--- src/rtl/stopwatch_if.sv ---
// User-side signal bundle of the stopwatch controller: buttons, preset digits in,
// displayed digits and status out.
interface stopwatch_if;
    logic       start_btn;
    logic       stop_btn;
    logic       mode;
    logic       load;
    logic [3:0] A;
    logic [3:0] B;
    logic [3:0] C;
    logic [3:0] D;
    logic [3:0] M1;
    logic [3:0] M0;
    logic [3:0] S1;
    logic [3:0] S0;
    logic       running;
    logic       done;
    logic [1:0] state;

    modport master (
        output start_btn, stop_btn, mode, load, A, B, C, D,
        input  M1, M0, S1, S0, running, done, state
    );

    modport slave (
        input  start_btn, stop_btn, mode, load, A, B, C, D,
        output M1, M0, S1, S0, running, done, state
    );
endinterface

--- src/rtl/stopwatch_ctrl.sv ---
// Stopwatch sequencer: MM:SS BCD up/down timer with preset load, start/pause/clear
// from button edges, and a TICK_DIV-cycle one-second prescaler.
module stopwatch_ctrl #(
    parameter int TICK_DIV = 50000000
) (
    input  logic       clk,
    input  logic       reset,
    stopwatch_if.slave sw
);
    localparam int            PW      = $clog2(TICK_DIV);
    localparam logic [PW-1:0] PRE_MAX = PW'(TICK_DIV - 1);

    typedef enum logic [1:0] {
        IDLE  = 2'd0,
        RUN   = 2'd1,
        PAUSE = 2'd2,
        DONE  = 2'd3
    } state_t;

    state_t        st;
    logic          start_q, stop_q, mode_q;
    logic [PW-1:0] pre;
    logic [3:0]    m1, m0, s1, s0;
    logic          running_q, done_q;

    logic          start_ev, stop_ev, tick, terminal;
    logic [3:0]    n_m1, n_m0, n_s1, n_s0;

    assign start_ev = sw.start_btn & ~start_q;
    assign stop_ev  = sw.stop_btn  & ~stop_q;
    assign tick     = (pre == PRE_MAX);

    function automatic logic [3:0] clamp(input logic [3:0] v, input logic [3:0] lim);
        return (v > lim) ? lim : v;
    endfunction

    // Next display value one second later in the latched direction, with the
    // carry/borrow ripple and terminal-count detection.
    always_comb begin
        // NOTE: every output gets a default first so no path leaves a latch behind.
        n_m1     = m1;
        n_m0     = m0;
        n_s1     = s1;
        n_s0     = s0;
        terminal = 1'b0;
        if (!mode_q) begin
            if (s0 != 4'd9) n_s0 = s0 + 4'd1;
            else begin
                n_s0 = 4'd0;
                if (s1 != 4'd5) n_s1 = s1 + 4'd1;
                else begin
                    n_s1 = 4'd0;
                    if (m0 != 4'd9) n_m0 = m0 + 4'd1;
                    else begin
                        n_m0 = 4'd0;
                        n_m1 = (m1 == 4'd5) ? 4'd0 : m1 + 4'd1;
                    end
                end
            end
            terminal = (n_m1 == 4'd5) && (n_m0 == 4'd9) && (n_s1 == 4'd5) && (n_s0 == 4'd9);
        end else begin
            if (s0 != 4'd0) n_s0 = s0 - 4'd1;
            else begin
                n_s0 = 4'd9;
                if (s1 != 4'd0) n_s1 = s1 - 4'd1;
                else begin
                    n_s1 = 4'd5;
                    if (m0 != 4'd0) n_m0 = m0 - 4'd1;
                    else begin
                        n_m0 = 4'd9;
                        n_m1 = (m1 == 4'd0) ? 4'd5 : m1 - 4'd1;
                    end
                end
            end
            terminal = (n_m1 == 4'd0) && (n_m0 == 4'd0) && (n_s1 == 4'd0) && (n_s0 == 4'd0);
        end
    end

    always_ff @(posedge clk or negedge reset) begin
        if (!reset) begin
            st        <= IDLE;
            start_q   <= 1'b0;
            stop_q    <= 1'b0;
            mode_q    <= 1'b0;
            pre       <= '0;
            m1        <= 4'd0;
            m0        <= 4'd0;
            s1        <= 4'd0;
            s0        <= 4'd0;
            running_q <= 1'b0;
            done_q    <= 1'b0;
        end else begin
            // NOTE: non-blocking throughout, so every branch sees pre-edge values.
            start_q <= sw.start_btn;
            stop_q  <= sw.stop_btn;
            case (st)
                IDLE: begin
                    if (sw.load) begin
                        m1 <= clamp(sw.A, 4'd5);
                        m0 <= clamp(sw.B, 4'd9);
                        s1 <= clamp(sw.C, 4'd5);
                        s0 <= clamp(sw.D, 4'd9);
                    end
                    if (start_ev && !stop_ev) begin
                        mode_q <= sw.mode;
                        pre    <= '0;
                        if (sw.mode && {m1, m0, s1, s0} == 16'h0000) begin
                            st     <= DONE;
                            done_q <= 1'b1;
                        end else begin
                            st        <= RUN;
                            running_q <= 1'b1;
                        end
                    end
                end
                RUN: begin
                    pre <= tick ? '0 : pre + 1'b1;
                    if (tick) begin
                        m1 <= n_m1;
                        m0 <= n_m0;
                        s1 <= n_s1;
                        s0 <= n_s0;
                    end
                    // Terminal count beats a coincident pause request.
                    if (tick && terminal) begin
                        st        <= DONE;
                        running_q <= 1'b0;
                        done_q    <= 1'b1;
                    end else if (stop_ev) begin
                        st        <= PAUSE;
                        running_q <= 1'b0;
                    end
                end
                PAUSE: begin
                    if (stop_ev) begin
                        st  <= IDLE;
                        pre <= '0;
                        m1  <= 4'd0;
                        m0  <= 4'd0;
                        s1  <= 4'd0;
                        s0  <= 4'd0;
                    end else if (start_ev) begin
                        st        <= RUN;
                        running_q <= 1'b1;
                    end
                end
                DONE: begin
                    if (stop_ev) begin
                        st     <= IDLE;
                        done_q <= 1'b0;
                        m1     <= 4'd0;
                        m0     <= 4'd0;
                        s1     <= 4'd0;
                        s0     <= 4'd0;
                    end
                end
                default: st <= IDLE;
            endcase
        end
    end

    assign sw.M1      = m1;
    assign sw.M0      = m0;
    assign sw.S1      = s1;
    assign sw.S0      = s0;
    assign sw.running = running_q;
    assign sw.done    = done_q;
    assign sw.state   = st;
endmodule

--- src/flat_wrapper.sv ---
// flat-port wrapper written by rule: the top's interface ports become plain ports
module stopwatch_ctrl_flat 
#(
    parameter int TICK_DIV = 50000000
)
  (clk, reset, sw_start_btn, sw_stop_btn, sw_mode, sw_load, sw_A, sw_B, sw_C, sw_D, sw_M1, sw_M0, sw_S1, sw_S0, sw_running, sw_done, sw_state);
  stopwatch_if sw_i ();
  input  logic clk;
  input  logic reset;
  input wire logic [$bits(sw_i.start_btn)-1:0] sw_start_btn;
  input wire logic [$bits(sw_i.stop_btn)-1:0] sw_stop_btn;
  input wire logic [$bits(sw_i.mode)-1:0] sw_mode;
  input wire logic [$bits(sw_i.load)-1:0] sw_load;
  input wire logic [$bits(sw_i.A)-1:0] sw_A;
  input wire logic [$bits(sw_i.B)-1:0] sw_B;
  input wire logic [$bits(sw_i.C)-1:0] sw_C;
  input wire logic [$bits(sw_i.D)-1:0] sw_D;
  output wire logic [$bits(sw_i.M1)-1:0] sw_M1;
  output wire logic [$bits(sw_i.M0)-1:0] sw_M0;
  output wire logic [$bits(sw_i.S1)-1:0] sw_S1;
  output wire logic [$bits(sw_i.S0)-1:0] sw_S0;
  output wire logic [$bits(sw_i.running)-1:0] sw_running;
  output wire logic [$bits(sw_i.done)-1:0] sw_done;
  output wire logic [$bits(sw_i.state)-1:0] sw_state;
  assign sw_i.start_btn = sw_start_btn;
  assign sw_i.stop_btn = sw_stop_btn;
  assign sw_i.mode = sw_mode;
  assign sw_i.load = sw_load;
  assign sw_i.A = sw_A;
  assign sw_i.B = sw_B;
  assign sw_i.C = sw_C;
  assign sw_i.D = sw_D;
  assign sw_M1 = sw_i.M1;
  assign sw_M0 = sw_i.M0;
  assign sw_S1 = sw_i.S1;
  assign sw_S0 = sw_i.S0;
  assign sw_running = sw_i.running;
  assign sw_done = sw_i.done;
  assign sw_state = sw_i.state;
  stopwatch_ctrl #(.TICK_DIV(TICK_DIV)) u_core (.clk(clk), .reset(reset), .sw(sw_i));
endmodule
--- config.mk ---
export PLATFORM = asap7
export DESIGN_NAME = stopwatch_ctrl_flat
export DESIGN_NICKNAME = d
export VERILOG_FILES = /design/src/rtl/stopwatch_if.sv /design/src/rtl/stopwatch_ctrl.sv /design/src/flat_wrapper.sv
export SDC_FILE = /design/constraint.sdc
export NUM_CORES = 1
export LEC_CHECK = 0
export ABC_AREA = 1
export BUFFER_PORTS_ARGS = -buffer_cell BUFx2_ASAP7_75t_R
export CAP_MARGIN = 20
export CORE_ASPECT_RATIO = 0.7
export CORE_MARGIN = 0.5
export CORE_UTILIZATION = 61
export CORNER = TC
export DETAILED_ROUTE_END_ITERATION = 10
export PLACE_DENSITY = 0.83
export SYNTH_ARGS = -nofsm -noshare
export SYNTH_HDL_FRONTEND = slang
export SYNTH_SLANG_ARGS = --single-unit
--- constraint.sdc ---
# times in ps, capacitances in fF
create_clock -name clk -period 420 [get_ports clk]
set_clock_uncertainty 20 [all_clocks]
set_input_delay 42 -clock clk [delete_from_list [all_inputs] [get_ports clk]]
set_output_delay 42 -clock clk [all_outputs]
set_load 3 [all_outputs]
# Word-level counts from Yosys, hierarchy flattened
# Index checks and enable logic that the tools add are counted.
dict set report op_classes {
  n_addsub 9
  n_lt_le_gt_ge 4
  n_eq_ne 25
  n_mux 73
  bitwise_logic 4
  reduce_logical 29
}
# cell n
set ops {}
lappend ops {{two-way mux 4 bit} 45}
lappend ops {{two-way mux 26 bit} 3}
lappend ops {{one-hot mux 26 bit (3 select lines)} 1}
lappend ops {{one-hot mux 4 bit (3 select lines)} 4}
lappend ops {{adder 26 x 1 -> 26 bit, second input constant} 1}
lappend ops {{equality test 26 bit, second input constant} 1}
lappend ops {{zero test 4 bit} 5}
lappend ops {{adder 4 x 1 -> 4 bit, second input constant} 4}
lappend ops {{zero test 16 bit} 1}
lappend ops {{inequality test 2 x 1 -> 1 bit, second input constant} 8}
lappend ops {{subtractor 4 x 1 -> 4 bit, second input constant} 4}
lappend ops {{two-way mux 2 bit} 7}
lappend ops {{equality test 4 x 3 -> 1 bit, second input constant} 3}
lappend ops {{nonzero test 4 bit} 3}
lappend ops {{two-way mux 1 bit} 10}
lappend ops {{logical AND 1 bit} 9}
lappend ops {{equality test 4 bit, second input constant} 2}
lappend ops {{greater-than comparator 4 x 3 -> 1 bit, second input constant} 2}
lappend ops {{greater-than comparator 4 bit, second input constant} 2}
lappend ops {{inequality test 4 bit, second input constant} 2}
lappend ops {{one-hot mux 2 bit (4 select lines)} 1}
lappend ops {{inequality test 2 bit, second input constant} 3}
lappend ops {{inequality test 3 x 1 -> 1 bit, second input constant} 2}
lappend ops {{one-hot mux 1 bit (3 select lines)} 2}
lappend ops {{14 further kinds} 19}
dict set report word_totals {
  register_bits 49
}

# Logic depth before layout (Yosys ltp)
# Gate-level depths: netlist of the first run.
dict set report depth {
  ltp_word 14
  depth_mapped 14
  ltp_nobuf 13
}

# Least setup slack after synthesis of the first run
# OpenSTA, ideal clock, no wires.
dict set report synth_timing {
  kind {register -> register}
  from {register u_core.s0[1] (netlist: u_core.sw.S0[1])}
  to {register u_core.running_q (netlist: u_core.sw.running)}
  setup_time_ps 26.9
  t_arrival_ps 321.5
  required_ps 373.1
  setup_slack_ps 51.6
  path_stages_with_launch 12
  n_path_buf 0
  cell_sequence {DFFASRHQNx1 -> NAND2x1 -> NOR2x2 -> NAND2x2 -> XOR2x2 -> NAND3x1 -> INVx1 -> NAND3x1 -> OAI21x1 -> AOI21x1 -> AOI21x1 -> OAI21x1}
}
dict set report synth_via {
  elab_chain_cells 11
  elab_cells_between_ends 43
  classes_between {2 x add/sub; 7 x eq/ne; 19 x mux; 15 x reduce/logical}
}
# item line_no
set synth_rtl {}
lappend synth_rtl {{from (decl)} stopwatch_ctrl.sv:23} ;# logic [3:0] m1, m0, s1, s0;
lappend synth_rtl {{from (signal assigned)} stopwatch_ctrl.sv:102} ;# s0 <= clamp(sw.D, 4'd9);
lappend synth_rtl {{from (signal assigned)} stopwatch_ctrl.sv:122} ;# s0 <= n_s0;
lappend synth_rtl {{parallel branches: the longest is 11 deep, another holds adder 4 x 1 -> 4 bit} n/a}
lappend synth_rtl {{to (signal assigned)} stopwatch_ctrl.sv:127} ;# running_q <= 1'b0;
lappend synth_rtl {{to (signal assigned)} stopwatch_ctrl.sv:131} ;# running_q <= 1'b0;
lappend synth_rtl {{to (signal assigned)} stopwatch_ctrl.sv:144} ;# running_q <= 1'b1;
lappend synth_rtl {{to (decl)} stopwatch_ctrl.sv:24} ;# logic running_q, done_q;
# Several ways; the timed one is not identified. The select of a mux whose other input is x is not followed.
# A chain may end at the register's enable or synchronous reset.

# Worst setup path in the final report of the first run
# Ends and elaborated chain as after synthesis.

==> out/results.tsv, run 1 <==
metric	value	unit
seqCellArea	18.6	sq um
crit_chain	NAND2x1, NOR2x2, NAND2x2, XOR2x2, NAND3x1, INVx1, NAND3x1, OAI21x1, AOI21x1, AOI21x1, OAI21x1	
peakVddDrop	0.00413	V
worstPathRequired	441	ps
diodes	0	
worst-path-buf-inv	1	
drc	0	
syn_inst	551	
ff2ff_setup_slack	28	ps
postCtsSetupBuffers	0	
cts-hold-fix-buffers	12	
maxSlewHeadroom	24.9	%
cp_slowest_cell	DFFASRHQNx1	
grt_pass1_wl	2290	microns
area_growth	12.0	%
boundaryPins	42	
cpPeakStageDelay	91	ps
die_w	13.5	microns
startpoint_type	flip-flop	
cts_root_buf	BUFx4	
setup_viol	0	
cp_max_fo	6	
end_kind	flip-flop	
dp_hpwl	1110	microns
rr_worst_depth	11	
drv_cap	0	
rsz0062_at_grt	false	
finalHoldWorstSlack	-6.00	ps
fmax	2550	MHz
drt_iter0_markers	101	
final_common_cell	INVx1	
violations	hold timing	
cts_resized	0	
htreeDepth	2	
status	finished, violations left	
routed_wirelength	1390	microns
crit_type	flip-flop to flip-flop	
reg2reg_to	u_core.sw.running	
cp.arrival	414	ps
num_rows	32	
clock-sinks	49	
ys_types	42	
period_share	93.4	%
cts_tree	done	
hold_viol	7	
numCtsBuffers	5	
tns	0	ps
filler_cell_count	595	
layout.nets	676	
port_buffers	41	
utilization	69.7	%
via_per_inst	7.35	
ys_seq_area_share	27.7	%
insertion_delay	61	ps
grt_usage	13.4	%
tightest_slew	240	ps
yosys_warnings	1	
design.die.area	132	sq um
drive_above_1_share	27.2	%
synthFlopType	DFFASRHQNx1	
grt_max_degree	50	
rr_startpoint	u_core.sw.S0[1]	
clockBufferDepth	2	
vias	5285	
power.density	14000	nW/um^2
netlist_area	67.0	sq um
initial_core_util	62.2	%
synth.avg_cell_area	0.122	sq um
final_cell_mix	INVx1, NAND2x1, BUFx2	
ant_nets	0	
multi_input_area	42.2	sq um
synth_seq_cells	49	
core_area	108	sq um
period_minus_slack	392	ps
grt_pass1_vias	4766	
slew_viol_final	0	
async_flop_share	100	%
first_pass_iters	4	
critPathTopFamily	simple AND/OR/NAND/NOR gates	
p_leak	0.0515	uW
hp-class	input port to async pin	
clk_pin_slew	32	ps
dieHeight	9.77	microns
overflow	0	
wire_per_inst	1.94	microns
gp_congestion	0.597	
## synthesized netlist by cell type, drive strengths merged (2+ instances only)
cell type | instances | area share (%)
AOI211 | 6 | 1.6
NOR2 | 63 | 9.2
AOI21 | 19 | 3.3
AOI22 | 6 | 1.3
AO21 | 41 | 5.4
AO221 | 2 | 0.43
INV | 83 | 6.0
AO32 | 6 | 1.0
AO22 | 3 | 0.59
AND4 | 5 | 0.78
OA21 | 19 | 2.9
NOR3 | 10 | 2.4
OR5 | 2 | 0.35
OAI22 | 2 | 0.43
OR4 | 3 | 0.46
BUF | 24 | 3.3
OAI21 | 28 | 4.9
NAND2 | 69 | 9.9
AND2 | 21 | 2.7
NAND3 | 13 | 3.1
XOR2 | 13 | 3.1
OR3 | 16 | 2.1
OA211 | 7 | 1.2
AND5 | 2 | 0.35
AND3 | 36 | 4.9
AOI221 | 2 | 0.61
DFFASRHQN | 49 | 28
## state kept, by name, summed over array words and instances (netlist names), 2 cells and up
register,count
u_core.sw.S1,4
u_core.sw.M0,4
u_core.sw.M1,4
u_core.sw.state,2
u_core.pre,26
u_core.sw.S0,4
## report_power, final
group / total (uW) / internal [uW] / switching, uW
clock: 75.6 / 25.5 / 50.1
combinational: 762 / 296 / 466
sequential: 214 / 159 / 54.6
## worst max path at each step
| stage | from | end | slack (ps) | depth (start not counted) |
|---|---|---|---|---|
| final | u_core.sw.S0[1] | u_core.sw.running | 28 | 11 |
| after global routing | u_core.sw.S0[1] | u_core.sw.running | 16 | 11 |
| after CTS | u_core.sw.S0[1] | u_core.sw.running | 31 | 11 |
| after detailed placement | u_core.sw.S0[1] | u_core.sw.running | 31 | 11 |
| after global placement | u_core.sw.S0[1] | u_core.sw.running | 39 | 11 |
| after floorplan | u_core.sw.S0[1] | u_core.sw.running | 52 | 11 |
## worst reg2reg max path, delay by kind of cell (launching register included)
family | cells | stage delay, ps
flip-flops | 1 | 91
AND/OR/NAND/NOR | 5 | 150
buffers and inverters | 1 | 16
AO/OA/AOI/OAI | 4 | 61
XOR/XNOR | 1 | 36
## metrics by stage
stage	setup WS, ps	hold WS (ps)	total power, uW	cell area [sq um]	instances
floorplan	51.6	0.837	870	69.1	599
global placement	39.3	28.5	961	73.5	699
detailed placement	30.5	28.6	971	73.5	699
CTS	30.8	1.99	1050	75.1	719
global route	15.5	0.460	1090	75.1	719
finish	27.5	-6.00	1050	75.1	719
## cell families after synthesis
logic type	share of synthesized area [%]
xor gates and xnor gates	3.13
and+or+nand+nor	36.2
DFF	27.7
other	0.0652
AOI/OAI and AO/OA	23.6
buffers and inverters	9.24
## layer usage
metal / up-vias / GRT usage (%) / routed length, microns
M1: 1988 / - / -
M7: - / 0 / 0
M6: 0 / 0 / 0
M2: 2818 / 36.0 / 526
M3: 451 / 24.2 / 624
M5: 0 / 1.90 / 20
M4: 28 / 3.70 / 224
## layout make-up
cell class,instances,share of cell area (%)
clock inverters,3,0.349
multi-input cells,394,56.2
well taps,64,2.48
clock buffers,5,0.679
inverters,83,5.32
repair buffers,72,7.36
tie cells,49,2.85
flip-flops and latches,49,24.7
Power figures use the tool's default switching activity.
==> run 2, diff against run 1 <==
--- a/config.mk
+++ b/config.mk
@@ -16,2 +16,3 @@
 export PLACE_DENSITY = 0.83
+export SKIP_LAST_GASP = 1
 export SYNTH_ARGS = -nofsm -noshare
==> constraint.sdc (replaced) <==
# times in ps, capacitances in fF
create_clock -name clk -period 400 [get_ports clk]
set_clock_uncertainty 20 [all_clocks]
set_input_delay 80 -clock clk [delete_from_list [all_inputs] [get_ports clk]]
set_output_delay 80 -clock clk [all_outputs]
set_load 3 [all_outputs]
==> run 2 against run 1 <==
Effect of this change: the run now ends clean; hold slack improved by 20 ps; clock power increased by 2.8%; sequential share of layout area decreased by 0.072 points; design area increased by 0.29%; combinational power increased by 7.7%.
==> out/results.tsv, run 2 (synthesis results as in run 1) <==
metric	value	unit	change
port_buffers	41		unchanged
first_pass_iters	4		unchanged
maxSlewHeadroom	27.9	%	+3.1 points
cp.arrival	412	ps	about the same
hold_path_depth	2		
layout.nets	675		-0.15%
max_flop_register	u_core.pre		
power.density	14900	nW/um^2	+6.5%
slew_viol_final	0		unchanged
final_cell_mix	INVx1, NAND2x1, NOR2x1		
crit_start	u_core.sw.S0[1]		
drive_above_1_share	27.2	%	+0.042 points
htreeDepth	2		unchanged
final_common_cell	INVx1		
crit_end	u_core.sw.state[0]		
hold_viol	0		-7
dr_wl_m3	621	microns	-0.48%
peakVddDrop	0.00440	V	+6.5%
status	finished, final reports clean		
cts_tree	done		
clockBufferDepth	2		unchanged
end_kind	flip-flop		
initial_core_util	62.2	%	unchanged
period_minus_slack	390	ps	-2.66 ps
drt_iter0_markers	110		+8.9%
gp_congestion	0.596		-0.28%
rr_startpoint	u_core.sw.S0[1]		
clk_pin_slew	29	ps	-3 ps
grt_max_degree	50		unchanged
design.die.area	132	sq um	unchanged
p_leak	0.0522	uW	+1.4%
ff2ff_setup_slack	10	ps	-17 ps
pwr-share-comb	73.1	%	+0.6 points
fmax	2570	MHz	+0.68%
wire_per_inst	1.95	microns	+0.71%
area_growth	12.4	%	
hp-class	input port to flip-flop		
p_sw_share	53.7	%	-0.65 points
dr_wl_m4	204	microns	-8.9%
power.switching	603	uW	+5.5%
clkPwrFrac	6.9	%	-0.3 points
tightest_slew	231	ps	-9.87 ps
cp_max_fo	9		+3
core_area	108	sq um	unchanged
dieHeight	9.77	microns	unchanged
filler_cell_count	579		-2.7%
dp_hpwl	1120	microns	+0.57%
p_seq_share	20.0	%	-0.3 points
insertion_delay	61	ps	about the same
grt_pass1_wl	2260	microns	-1.4%
ant_nets	0		unchanged
rr_worst_depth	12		+1
largest_reg_flops	26		unchanged
routed_wirelength	1400	microns	+0.57%
final_cells	718		-0.14%
startpoint_type	flip-flop		
grt_pass1_vias	4676		-1.9%
worstPathRequired	423	ps	-19 ps
numCtsBuffers	5		unchanged
dp.cells	706		+1.0%
num_rows	32		unchanged
vias	5279		-0.11%
drc	0		unchanged
p_int	520	uW	+8.3%
reg2reg_to	u_core.sw.state[0]		
rsz0062_at_grt	true		
die_w	13.5	microns	unchanged
setup_viol	0		unchanged
clock-sinks	49		unchanged
boundaryPins	42		unchanged
finalHoldWorstSlack	14.3	ps	+20.3 ps
period_share	97.5	%	+4.0 points
wl_m2	557	microns	+5.9%
overflow	0		unchanged
via_per_inst	7.35		about the same
grt_usage	13.3	%	-0.076 points
crit_type	flip-flop to flip-flop		
drv_cap	0		unchanged
diodes	0		unchanged
cts_root_buf	BUFx4		
## run 2: changes by cell type in the layout (fill, tap and decap cells not counted), sizes merged
cell / before / now
INV: 86 / 85
## run 2: worst min-delay path by stage
stage / from / to
6_report: sw_stop_btn / u_core.stop_q
2_1_floorplan: u_core.sw.running / u_core.sw.running
4_1_cts: sw_stop_btn / u_core.stop_q
3_5_place_dp: u_core.sw.done / u_core.sw.done
5_1_grt: sw_stop_btn / u_core.stop_q
3_3_place_gp: u_core.sw.done / u_core.sw.done
## run 2: what timing repair did
action	4_1_cts	5_1_grt
setup buffers	0	2
endpoints found under the setup margin	0	3
endpoints found under the hold margin	2	0
hold buffers	2	0
gates resized for setup	0	1
## run 2: area by class of cell
cell class                 instances  area (sq um)  share of cell area, %
tie                               49          2.14                   2.85
clock buffer                       6         0.583                  0.774
inverter                          83          3.99                   5.30
tap                               64          1.87                   2.48
multi-input combinational        394          42.3                   56.1
sequential                        49          18.6                   24.7
timing repair buffer              71          5.70                   7.57
clock inverter                     2         0.175                  0.232
## run 2: power groups by stage
| stage | Sequential [uW] | Clock, uW | Combinational (uW) |
|---|---|---|---|
| CTS | 222 | 78.2 | 812 |
| detailed placement | 225 | 0 | 809 |
| finish | 224 | 77.7 | 821 |
| global placement | 225 | 0 | 801 |
| global route | 227 | 82.1 | 855 |
| floorplan | 193 | 0 | 721 |
## run 2: metrics by stage
stage	area (sq um)	power (uW)	util, %	worst slack [ps]	setup TNS (ps)
floorplan	69.1	914	-	31.6	0
global placement	74.2	1030	68.8	17.5	0
detailed placement	74.2	1030	68.8	8.40	0
CTS	75.1	1110	69.7	8.25	0
global route	75.3	1160	69.9	-2.05	-3.26
finish	75.3	1120	69.9	10.2	0
## run 2: routing by layer
| metal | share of wire, % | track usage, % |
|---|---|---|
| M2 | 40 | 37.4 |
| M3 | 44 | 23.4 |
| M4 | 15 | 2.54 |
| M5 | 1.3 | 2.09 |
| M6 | 0 | 0 |
| M7 | 0 | 0 |
## run 2: worst max-delay path: stages (launching register included)
cell,delay (ps)
DFFASRHQNx1,92
INVx3,23
NOR2x2,19
NAND2x2,22
NOR2x2,30
NAND2x2,38
NOR2x2,20
AOI21x1,21
AND3x1,30
NAND2x1,12
AOI21x1,13
OAI21x1,13
AOI21x1,14
==> run 3, diff against run 2 <==
Clock period 400 ps to 419 ps, I/O delays scaled along.
==> run 3 against run 2 <==
Effect of this change: clock power increased by 8.4%; total power decreased by 5.1%; register-to-register slack improved by 10 ps; design area decreased by 0.74%; sequential power decreased by 5%; wire length about the same; hold slack got worse by 12 ps; largest power group unchanged.
==> out/results.tsv, run 3 (synthesis results as in run 1) <==
metric	value	unit	change
status	finished, final reports clean		
ant_nets	0		unchanged
vias	5261		-0.34%
fmax	2510	MHz	-2.2%
max_flop_register	u_core.pre		
via_per_inst	7.40		+0.64%
cp_slowest_cell	DFFASRHQNx1		
gp_congestion	0.619		+3.8%
layout.nets	668		-1.0%
numCtsBuffers	5		unchanged
maxSlewHeadroom	28.5	%	+0.54 points
rr_startpoint	u_core.sw.S1[1]		
end_kind	flip-flop		
p_leak	0.0515	uW	-1.3%
dieHeight	9.77	microns	unchanged
hp-start	sw_start_btn		
design.die.area	132	sq um	unchanged
cp.arrival	421	ps	+9 ps
worstHoldEndpoint	u_core.start_q		
drc	0		unchanged
post_dp_cell_area	73.8	sq um	-0.55%
cpPeakStageDelay	96	ps	+4 ps
seqCellArea	18.6	sq um	unchanged
utilization	69.4	%	-0.51 points
cts_resized	0		unchanged
insertion_delay	61	ps	about the same
first_pass_iters	4		unchanged
power.density	14300	nW/um^2	-4.4%
finalHoldWorstSlack	2.32	ps	-12.0 ps
hp-class	input port to flip-flop		
clk_pin_slew	31	ps	about the same
grt_max_degree	50		unchanged
design_area	74.8	sq um	-0.74%
setup_viol	0		unchanged
worst-path-buf-inv	1		unchanged
filler_cell_count	575		-0.69%
crit_chain	NAND2x1, NOR2x2, NAND2x2, XOR2x2, NAND3x1, INVx1, NAND3x1, OAI21x1, AOI21x1, AOI21x1, AOI21x1		
drive_above_1_share	26.3	%	-0.94 points
routed_wirelength	1400	microns	about the same
critPathTopFamily	simple AND/OR/NAND/NOR gates		
wire_per_inst	1.97	microns	+0.91%
crit_type	flip-flop to flip-flop		
tightest_slew	229	ps	-1.74 ps
boundaryPins	42		unchanged
largest_reg_flops	26		unchanged
final_common_cell	INVx1		
period_share	95.1	%	-2.3 points
num_rows	32		unchanged
reg2reg_to	u_core.sw.state[0]		
port_buffers	41		unchanged
cts_tree	done		
drv_cap	0		unchanged
die_w	13.5	microns	unchanged
diodes	0		unchanged
final_cell_mix	INVx1, NAND2x1, NOR2x1		
startpoint_type	flip-flop		
ff2ff_setup_slack	20	ps	+10 ps
multi_input_area	42.2	sq um	-0.14%
tns	0	ps	unchanged
cpMostUsedCell	AOI21x1		
peakVddDrop	0.00461	V	+4.8%
hold_path_depth	1		-1
period_minus_slack	399	ps	+8.78 ps
grt_pass1_wl	2210	microns	-1.9%
grt_usage	13.1	%	-0.25 points
overflow	0		unchanged
slew_viol_final	0		unchanged
area_growth	11.5	%	
htreeDepth	2		unchanged
initial_core_util	62.2	%	unchanged
rr_worst_depth	11		-1
cp_max_fo	6		-3
grt_pass1_vias	4489		-4.0%
drt_iter0_markers	85		-23%
core_area	108	sq um	unchanged
hold_viol	0		unchanged
clock-sinks	49		unchanged
dp_hpwl	1130	microns	+0.56%
cts_root_buf	BUFx4		
worstPathRequired	442	ps	+19 ps
clockBufferDepth	2		unchanged
rsz0062_at_grt	false		
-- run 3: worst max path at each step --
stage | from | end | slack (ps) | depth (start not counted)
floorplan | u_core.sw.S0[1] | u_core.sw.running | 51 | 11
global placement | sw_stop_btn | u_core.pre[21] | 28 | 12
detailed placement | sw_stop_btn | u_core.pre[21] | 22 | 12
CTS | u_core.sw.S1[1] | u_core.sw.running | 24 | 11
global route | u_core.sw.S1[1] | u_core.sw.running | 10 | 11
finish | u_core.sw.S1[1] | u_core.sw.state[0] | 20 | 11
-- run 3: routing by layer --
metal  global-route usage [%]  vias to the layer above  wire length (microns)  part of all wire, %
M1                          -                     1972                      -                    -
M2                       37.6                     2836                    560                   40
M3                       22.1                      427                    610                   44
M4                       3.12                       24                    214                   15
M5                       1.71                        2                     15                  1.1
M6                          0                        0                      0                    0
M7                          0                        -                      0                    0
-- run 3: final cells by class --
| cell class | instances | area share (%) |
|---|---|---|
| inverter | 83 | 5.34 |
| tap | 64 | 2.50 |
| sequential | 49 | 24.8 |
| clock buffer | 6 | 0.956 |
| clock inverter | 2 | 0.273 |
| tie | 49 | 2.87 |
| multi-input combinational | 394 | 56.5 |
| timing repair buffer | 64 | 6.75 |
-- run 3: where the power goes --
part	switching (uW)	internal, uW
Combinational	468	301
Clock	49.5	34.7
Sequential	53.1	159
-- run 3: worst register-to-register path: stages (launching register included) --
cell	delay, ps
DFFASRHQNx1	96
NAND2x1	45
NOR2x2	34
NAND2x2	24
XOR2x2	36
NAND3x1	23
INVx1	16
NAND3x1	21
OAI21x1	15
AOI21x1	21
AOI21x1	16
AOI21x1	14
-- run 3: through the flow --
step / worst slack [ps] / cells / power, uW
2_1_floorplan: 50.6 / 599 / 872
3_3_place_gp: 28.5 / 702 / 968
3_5_place_dp: 21.9 / 702 / 977
4_1_cts: 24.2 / 710 / 1060
5_1_grt: 10.1 / 711 / 1100
6_report: 20.4 / 711 / 1070
-- run 3: repair_timing --
action / 4_1_cts / 5_1_grt
hold endpoints to repair: 0 / 1
setup buffers: 0 / 0
hold buffers: 0 / 1
